`config.mk`:
```
export PLATFORM = asap7
export DESIGN_NAME = bias_accum_stage
export DESIGN_NICKNAME = d
export VERILOG_FILES = /design/src/rtl/bias_accum_stage.sv
export SDC_FILE = /design/constraint.sdc
export NUM_CORES = 2
export LEC_CHECK = 0
export BUFFER_PORTS_ARGS = -buffer_cell BUFx2_ASAP7_75t_R
export CORE_ASPECT_RATIO = 1.5
export CORE_MARGIN = 1.2
export CORE_UTILIZATION = 55
export CORNER = TC
export CTS_CLUSTER_DIAMETER = 15
export DETAILED_ROUTE_END_ITERATION = 10
export GPL_ROUTABILITY_DRIVEN = 0
export PLACE_DENSITY = 0.8
export SYNTH_ARGS = -nofsm -noshare
export SYNTH_HDL_FRONTEND = slang
export SYNTH_SLANG_ARGS = --single-unit
```
`constraint.sdc`:
```
# times in ps, capacitances in fF
create_clock -name clk -period 845 [get_ports clk]
set_clock_uncertainty 10 [all_clocks]
set_input_delay 126.75 -clock clk [delete_from_list [all_inputs] [get_ports clk]]
set_output_delay 126.75 -clock clk [all_outputs]
set_load 2 [all_outputs]
```
`src/rtl/bias_accum_stage.sv`:
```
// bias_accum_stage: per-lane multi-pass accumulator. It adds the layer bias on the
// first pass, saturates to 18 bits, applies an optional ReLU and hands each finished
// output group to the next layer through a one-deep valid/ready output stage.
module bias_accum_stage #(
    parameter int N_adder_tree = 16,
    parameter int ACC_W        = 24
) (
    input  logic                         clk,
    input  logic                         rst,
    input  logic [N_adder_tree*18-1:0]   bias,
    input  logic                         in_valid,
    output logic                         in_ready,
    input  logic [N_adder_tree*18-1:0]   in_data,
    input  logic                         in_last,
    input  logic                         relu_en,
    output logic                         out_valid,
    input  logic                         out_ready,
    output logic [N_adder_tree*18-1:0]   out_data,
    output logic                         sat_flag,
    output logic [15:0]                  group_count
);

    localparam int DW = N_adder_tree * 18;

    // Accumulator limits, held one bit wider so the raw sum can be compared directly.
    localparam logic signed [ACC_W:0]   WIDE_MAX = {2'b00, {(ACC_W-1){1'b1}}};
    localparam logic signed [ACC_W:0]   WIDE_MIN = {2'b11, {(ACC_W-1){1'b0}}};
    localparam logic signed [ACC_W-1:0] ACC_MAX  = WIDE_MAX[ACC_W-1:0];
    localparam logic signed [ACC_W-1:0] ACC_MIN  = WIDE_MIN[ACC_W-1:0];
    // Output range of the 18-bit result, expressed at accumulator width.
    localparam logic signed [ACC_W-1:0] S18_MAX  = ACC_W'(131071);
    localparam logic signed [ACC_W-1:0] S18_MIN  = ACC_W'(-131072);

    // IDLE_ACC: the next accepted beat opens a new group. ACCUM: a group is in progress.
    typedef enum logic {
        IDLE_ACC = 1'b0,
        ACCUM    = 1'b1
    } state_t;

    state_t                  state;
    state_t                  state_next;
    logic                    accept;
    logic                    last_accept;
    logic [DW-1:0]           lane_res;
    logic [N_adder_tree-1:0] sat_acc_vec;
    logic [N_adder_tree-1:0] sat_out_vec;

    // The only stall source is a held output the downstream has not taken yet.
    assign in_ready    = !out_valid || out_ready;
    assign accept      = in_valid && in_ready;
    assign last_accept = accept && in_last;

    // Group state register.
    always_ff @(posedge clk) begin
        // NOTE: sequential state uses non-blocking assignments so every register samples pre-edge values.
        if (rst) state <= IDLE_ACC;
        else     state <= state_next;
    end

    // Group state transitions: a last beat closes the group, any other beat opens or continues it.
    always_comb begin
        // NOTE: every output of a combinational block gets a default first, so no path leaves it unassigned and infers a latch.
        state_next = state;
        if (accept) begin
            state_next = in_last ? IDLE_ACC : ACCUM;
        end
    end

    for (genvar i = 0; i < N_adder_tree; i++) begin : g_lane
        logic signed [17:0]      din;
        logic signed [17:0]      bin;
        logic signed [ACC_W-1:0] acc;
        logic signed [ACC_W:0]   wide;
        logic signed [ACC_W-1:0] acc_next;
        logic signed [17:0]      res18;
        logic                    acc_clamp;
        logic                    out_clamp;

        assign din = in_data[18*i +: 18];
        assign bin = bias[18*i +: 18];

        // The first beat of a group is seeded with the bias; later beats extend the running sum.
        assign wide = (state == IDLE_ACC) ? ((ACC_W+1)'(din) + (ACC_W+1)'(bin))
                                          : ((ACC_W+1)'(acc) + (ACC_W+1)'(din));

        // Clamp the new running sum into the accumulator range.
        always_comb begin
            acc_next  = wide[ACC_W-1:0];
            acc_clamp = 1'b0;
            if (wide > WIDE_MAX) begin
                acc_next  = ACC_MAX;
                acc_clamp = 1'b1;
            end else if (wide < WIDE_MIN) begin
                acc_next  = ACC_MIN;
                acc_clamp = 1'b1;
            end
        end

        // Reduce the finished sum to 18 bits, then apply ReLU to the clamped value.
        always_comb begin
            res18     = acc_next[17:0];
            out_clamp = 1'b0;
            if (acc_next > S18_MAX) begin
                res18     = 18'h1FFFF;
                out_clamp = 1'b1;
            end else if (acc_next < S18_MIN) begin
                res18     = 18'h20000;
                out_clamp = 1'b1;
            end
            if (relu_en && res18[17]) begin
                res18 = '0;
            end
        end

        // Running sum: cleared on reset and after the last pass so the next group starts clean.
        always_ff @(posedge clk) begin
            if (rst)         acc <= '0;
            else if (accept) acc <= in_last ? '0 : acc_next;
        end

        assign lane_res[18*i +: 18] = res18;
        assign sat_acc_vec[i]       = acc_clamp;
        assign sat_out_vec[i]       = out_clamp;
    end

    // One-deep output stage: load on a last beat, otherwise drain when the downstream accepts.
    always_ff @(posedge clk) begin
        if (rst) begin
            out_valid <= 1'b0;
            out_data  <= '0;
        end else if (last_accept) begin
            out_valid <= 1'b1;
            out_data  <= lane_res;
        end else if (out_ready) begin
            out_valid <= 1'b0;
        end
    end

    // Sticky saturation indicator covering both the accumulator and the 18-bit clamp.
    always_ff @(posedge clk) begin
        if (rst) begin
            sat_flag <= 1'b0;
        end else if (accept && ((|sat_acc_vec) || (in_last && (|sat_out_vec)))) begin
            sat_flag <= 1'b1;
        end
    end

    // Count groups taken by the downstream; wraps naturally at 16 bits.
    always_ff @(posedge clk) begin
        if (rst)                         group_count <= '0;
        else if (out_valid && out_ready) group_count <= group_count + 16'd1;
    end

endmodule
```
* After elaboration in Yosys (flattened, before gate mapping)
Index checks and enable logic that the tools add are counted.
W data, S select, Z words.
** Operators by class
- Muxes and demuxes :: 179
- $add $sub $neg :: 33
- $lt $le $gt $ge :: 64
- Reductions and logical operators :: 27
** Operators with widths (count)
- $mux W24 :: 48
- $mux W18 :: 48
- $add A24 B18 Y25 :: 16
- $gt A25 B24 Y1 const B :: 16
- $lt A25 B24 Y1 const B :: 16
- $mux W25 :: 16
- $gt A24 B18 Y1 const B :: 16
- $lt A24 B18 Y1 const B :: 16
- $add A18 B18 Y19 :: 16
- $mux W1 :: 67
- $reduce_or A16 Y1 :: 2
- $logic_and A1 B1 Y1 :: 21
- $add A16 B1 Y16 const B :: 1
- $logic_or A1 B1 Y1 :: 2
- $reduce_bool A2 Y1 :: 1
- $logic_not A1 Y1 :: 1
** Storage, ports and cells
- Bits of input ports :: 582
- Word-level logic and storage cells :: 324
- Output and inout bits :: 307
- Register bits :: 691

* Logic depth before layout (Yosys ltp)
- Depth in word-level cells :: 12
- Mapped depth :: 28
- Gate-level depth less buffers :: 27

* Least setup slack after synthesis
No wires, ideal clock.
- Path kind :: in2reg
- Start point :: input port in_data[126]
- End point :: register sat_flag
- Path slack :: -32.5 ps
- Stages :: 27
- Arrival time :: 858.9 ps
- Cell sequence :: AND2x2 MAJx2 OA211x2 OA221x2 OR4x1 AND3x1 MAJx2 MAJx2 MAJx2 MAJx2 AO21x1 MAJx2 MAJx2 INVx1 FAx1 INVx1 AND2x2 OR3x1 OA31x2 AO21x1 OA211x2 AND4x1 OA21x2 AND5x2 AND5x2 AND5x2 AOI211x1
** On the way
- Cells in the longest elaborated chain, start to end :: 12
** Ends and longest elaborated chain
- from (decl) :: line 13 : input logic [N_adder_tree*18-1:0] in_data,
- $add A24 B18 Y25 or $add A18 B18 Y19 (tied branches) :: line 84, 83
- $mux W25 * :: line 83 : assign wide = (state == IDLE_ACC) ? ((ACC_W+1)'(din) + (ACC_W+1)'(bin))
- $lt A25 B24 Y1 :: line 93 : end else if (wide < WIDE_MIN) begin
- $mux W24 :: line 93
- $mux W24 :: line 90 : if (wide > WIDE_MAX) begin
- $lt A24 B18 Y1 :: line 106 : end else if (acc_next < S18_MIN) begin
- $mux W1 :: line 106
- $mux W1 :: line 103 : if (acc_next > S18_MAX) begin
- $reduce_or A16 Y1 :: line 143 : end else if (accept && ((|sat_acc_vec) || (in_last && (|sat_out_vec)))) begin
- $logic_and A1 B1 Y1 :: line 143
- $logic_or A1 B1 Y1 * :: line 143
- $logic_and A1 B1 Y1 * :: line 143
- to (signal assigned) :: line 142 : sat_flag <= 1'b0;
- to (signal assigned) :: line 144 : sat_flag <= 1'b1;
- to (decl) :: line 19 : output logic sat_flag,
Every way passes the cells marked *; elsewhere a longest branch is shown, timed or not.
A chain may end at the register's enable or synchronous reset.

* Worst setup path in the final report
Same ends and word-level chain as after synthesis.

==> results_dict.tcl <==
set metrics [dict create \
    nFillCells 10400 \
    synthArstFlopShare_pct 0 \
    reg2reg_slack_ps 89 \
    vias 91000 \
    syn-cell-area_um2 1140 \
    clock_sinks 691 \
    cpMostUsedCell "MAJx2" \
    ir_drop_v 0.00307 \
    postCtsResizedCells 0 \
    timing.setup.tns_ps 0 \
    critPathKind "input port to register" \
    drc 0 \
    cp-endpoint "sat_flag" \
    cts_htree_levels 2 \
    die_h_um 58.0 \
    hpwl_um 24400 \
    io_buffers 888 \
    grt_pass1_wl_um 46500 \
    cpPeakStageDelay_ps 43 \
    postRouteAntennaNets 0 \
    cp_slowest_cell "AO33x2" \
    cts_tree "done" \
    synth_ff_type "DFFHQNx1" \
    clockBufferDepth 3 \
    yosysSeqAreaShare_pct 17.8 \
    clk_pin_slew_worst_paths_ps 20 \
    layout_common_cells "AND2x2 (1163), INVx1 (944), AO21x1 (890), BUFx2 (889), XNOR2x2 (777)" \
    post-route-min-period_ps 807 \
    layout.nets 10600 \
    die_w_um 39.5 \
    critPathLaunch "in_data[126]" \
    clock_latency_ps 94 \
    ctsHoldBuffers 0 \
    postCtsSetupRepairBufs 0 \
    violations "slew limit" \
    drv_cap 0 \
    grt_max_degree 170 \
    antenna_cells 0 \
    initial_core_util_pct 55.4 \
    whs_ps 41.6 \
    areaGrowthSynthToFinish_pct 5.77 \
    synthCells 9618 \
    yosys_register_bits 691 \
    avgSynthCellArea_um2 0.118 \
    power_leakage_nw 1050 \
    wl_um 31700 \
    ios 889 \
    required_ps 914 \
    grt_usage_pct 15.8 \
    endpoint_kind "register" \
    setup_viol 0 \
    total_power_mw 4.09 \
    initialDrtViolationCount 1794 \
    r2r-start "g_lane[7].acc[5]" \
    final_max_slew_viol_count 27 \
    dr.pass1.iters 6 \
    r2r_cells 21 \
    pwr_density_cell_nw_per_um2 3400 \
    grt-ovfl-total 0 \
    post_drt_wl_per_cell_um 3.00 \
    final_common_cell "AND2x2" \
    yosysWarnings 1 \
    worstPathArrival_ps 875 \
    drive_gt1_share_pct 49.5 \
    cp_max_fo 3 \
    numCtsBuffers 41 \
    status "finished, violations left" \
    rsz0062_at_grt "false" \
    worstMarginPinSlew_ps 337 \
    timing.slew.headroom_pct -5.43 \
    viasPerCell 8.61 \
    dieArea_um2 2290 \
    timing.fmax_mhz 1240 \
    grt_pass1_vias 84000 \
    core-area_um2 2050 \
    cts_root_buf "BUFx16f" \
    regToRegEndpoint "sat_flag" \
    hp-class "register to register" \
    placementRows 205 \
    finalCritPeriodShare_pct 95.5 \
    synth_cell_type_count 54 \
    startpoint_type "input port" \
    final_hold_viol_count 0 \
    synth_fp_nets 10200 \
]
[metal layers]
layer / wire, µm / track usage, % / up-vias / part of all wire (%)
M4: 4260 / 5.29 / 790 / 13
M1: - / - / 33800 / -
M3: 16400 / 35.4 / 6454 / 52
M6: 9 / 0 / 0 / 0.028
M2: 9620 / 31.4 / 49900 / 30
M7: 0 / 0 / - / 0
M5: 1390 / 4.18 / 8 / 4.4
[area by class of cell]
class                      instances  area [µm²]  area share, %
clock buffer                      54        20.5           1.71
clock inverter                    21        3.08          0.256
inverter                         949        41.6           3.47
multi-input combinational       7345         844           70.3
sequential                       691         202           16.8
tap                              513        15.0           1.25
timing repair buffer             991        75.3           6.27
[worst min-delay path by stage]
stage | startpoint | to | slack [ps] | depth (start not counted)
final | out_data[204] | out_data[204] | 42 | 1
after global routing | out_data[201] | out_data[201] | 43 | 1
after CTS | rst | g_lane[4].acc[9] | 35 | 2
after detailed placement | out_data[60] | out_data[60] | 42 | 1
after global placement | out_data[211] | out_data[211] | 42 | 1
after floorplan | out_data[191] | out_data[191] | 40 | 1
[power by group]
part           internal, mW  switching (mW)
logic                  1.03           0.937
clock network         0.561           0.403
registers              1.08          0.0733
[synth_stat cells (12+ instances only)]
cell         n  share of area (%)
AND2x2    1164                9.0
INVx1      947                3.6
AO21x1     891                6.9
XNOR2x2    777                 11
DFFHQNx1   691                 18
OA21x2     572                5.1
BUFx2      543                3.5
NAND2x1    416                3.2
XOR2x2     398                5.6
MAJx2      336                3.9
OAI22x1    324                4.2
AND3x1     281                2.2
OR2x2      275                2.1
AO22x1     248                2.9
OA211x2    223                2.3
NOR2x1     191                1.5
AOI21x1    170                1.7
OR3x1      165                1.3
AO32x1     153                1.6
OAI21x1    125                1.3
AND4x1      90               0.81
AO221x1     83                1.1
OR4x1       82               0.74
BUFx3       54               0.42
FAx1        47               0.85
AO31x2      38               0.78
OA31x2      37               0.71
AOI211x1    36               0.55
NAND3x1     33               0.47
AND5x1      26               0.27
AOI22x1     26               0.33
AO211x2     22               0.45
OA22x2      20               0.26
OR5x1       16               0.16
AOI221x1    15               0.27
NOR3x1      15               0.21
BUFx4       13               0.12
XNOR2x1     12               0.18
[registers in the layout (all words and copies together), names as in the netlist]
register	count
g_lane.acc	384
group_count	16
out_data	288
out_valid	1
sat_flag	1
state	1
[kinds of logic (layout without fill, tap and decap cells)]
group,count (synthesis),after routing,share of synthesized area [%]
xor+xnor,1189,1189,16.8
simple gates,2763,2763,22.0
flops,691,691,17.8
fa+ha+maj,383,383,4.73
compound gates,3010,3010,30.7
buf+inv,1582,2015,7.94
[worst max-delay path, delay by kind of cell]
kind	cells	cell delay, ps
AO/OA/AOI/OAI	6	183
buffers and inverters	4	71
AND/OR/NAND/NOR	10	271
adder cells (fa/ha/maj)	8	218
[metrics by stage]
| stage | cell area [µm²] | cells | utilization, % | setup slack, ps |
|---|---|---|---|---|
| 6_report | 1200 | 10600 | 58.6 | 38.1 |
| 5_1_grt | 1200 | 10600 | 58.6 | 30.8 |
| 3_5_place_dp | 1180 | 10500 | 57.4 | -42.4 |
| 2_1_floorplan | 1140 | 9618 | - | 1.56 |
| 4_1_cts | 1200 | 10600 | 58.6 | 60.1 |
| 3_3_place_gp | 1180 | 10500 | 57.4 | -37.5 |
No activity file was read; power rests on OpenSTA's default activity.
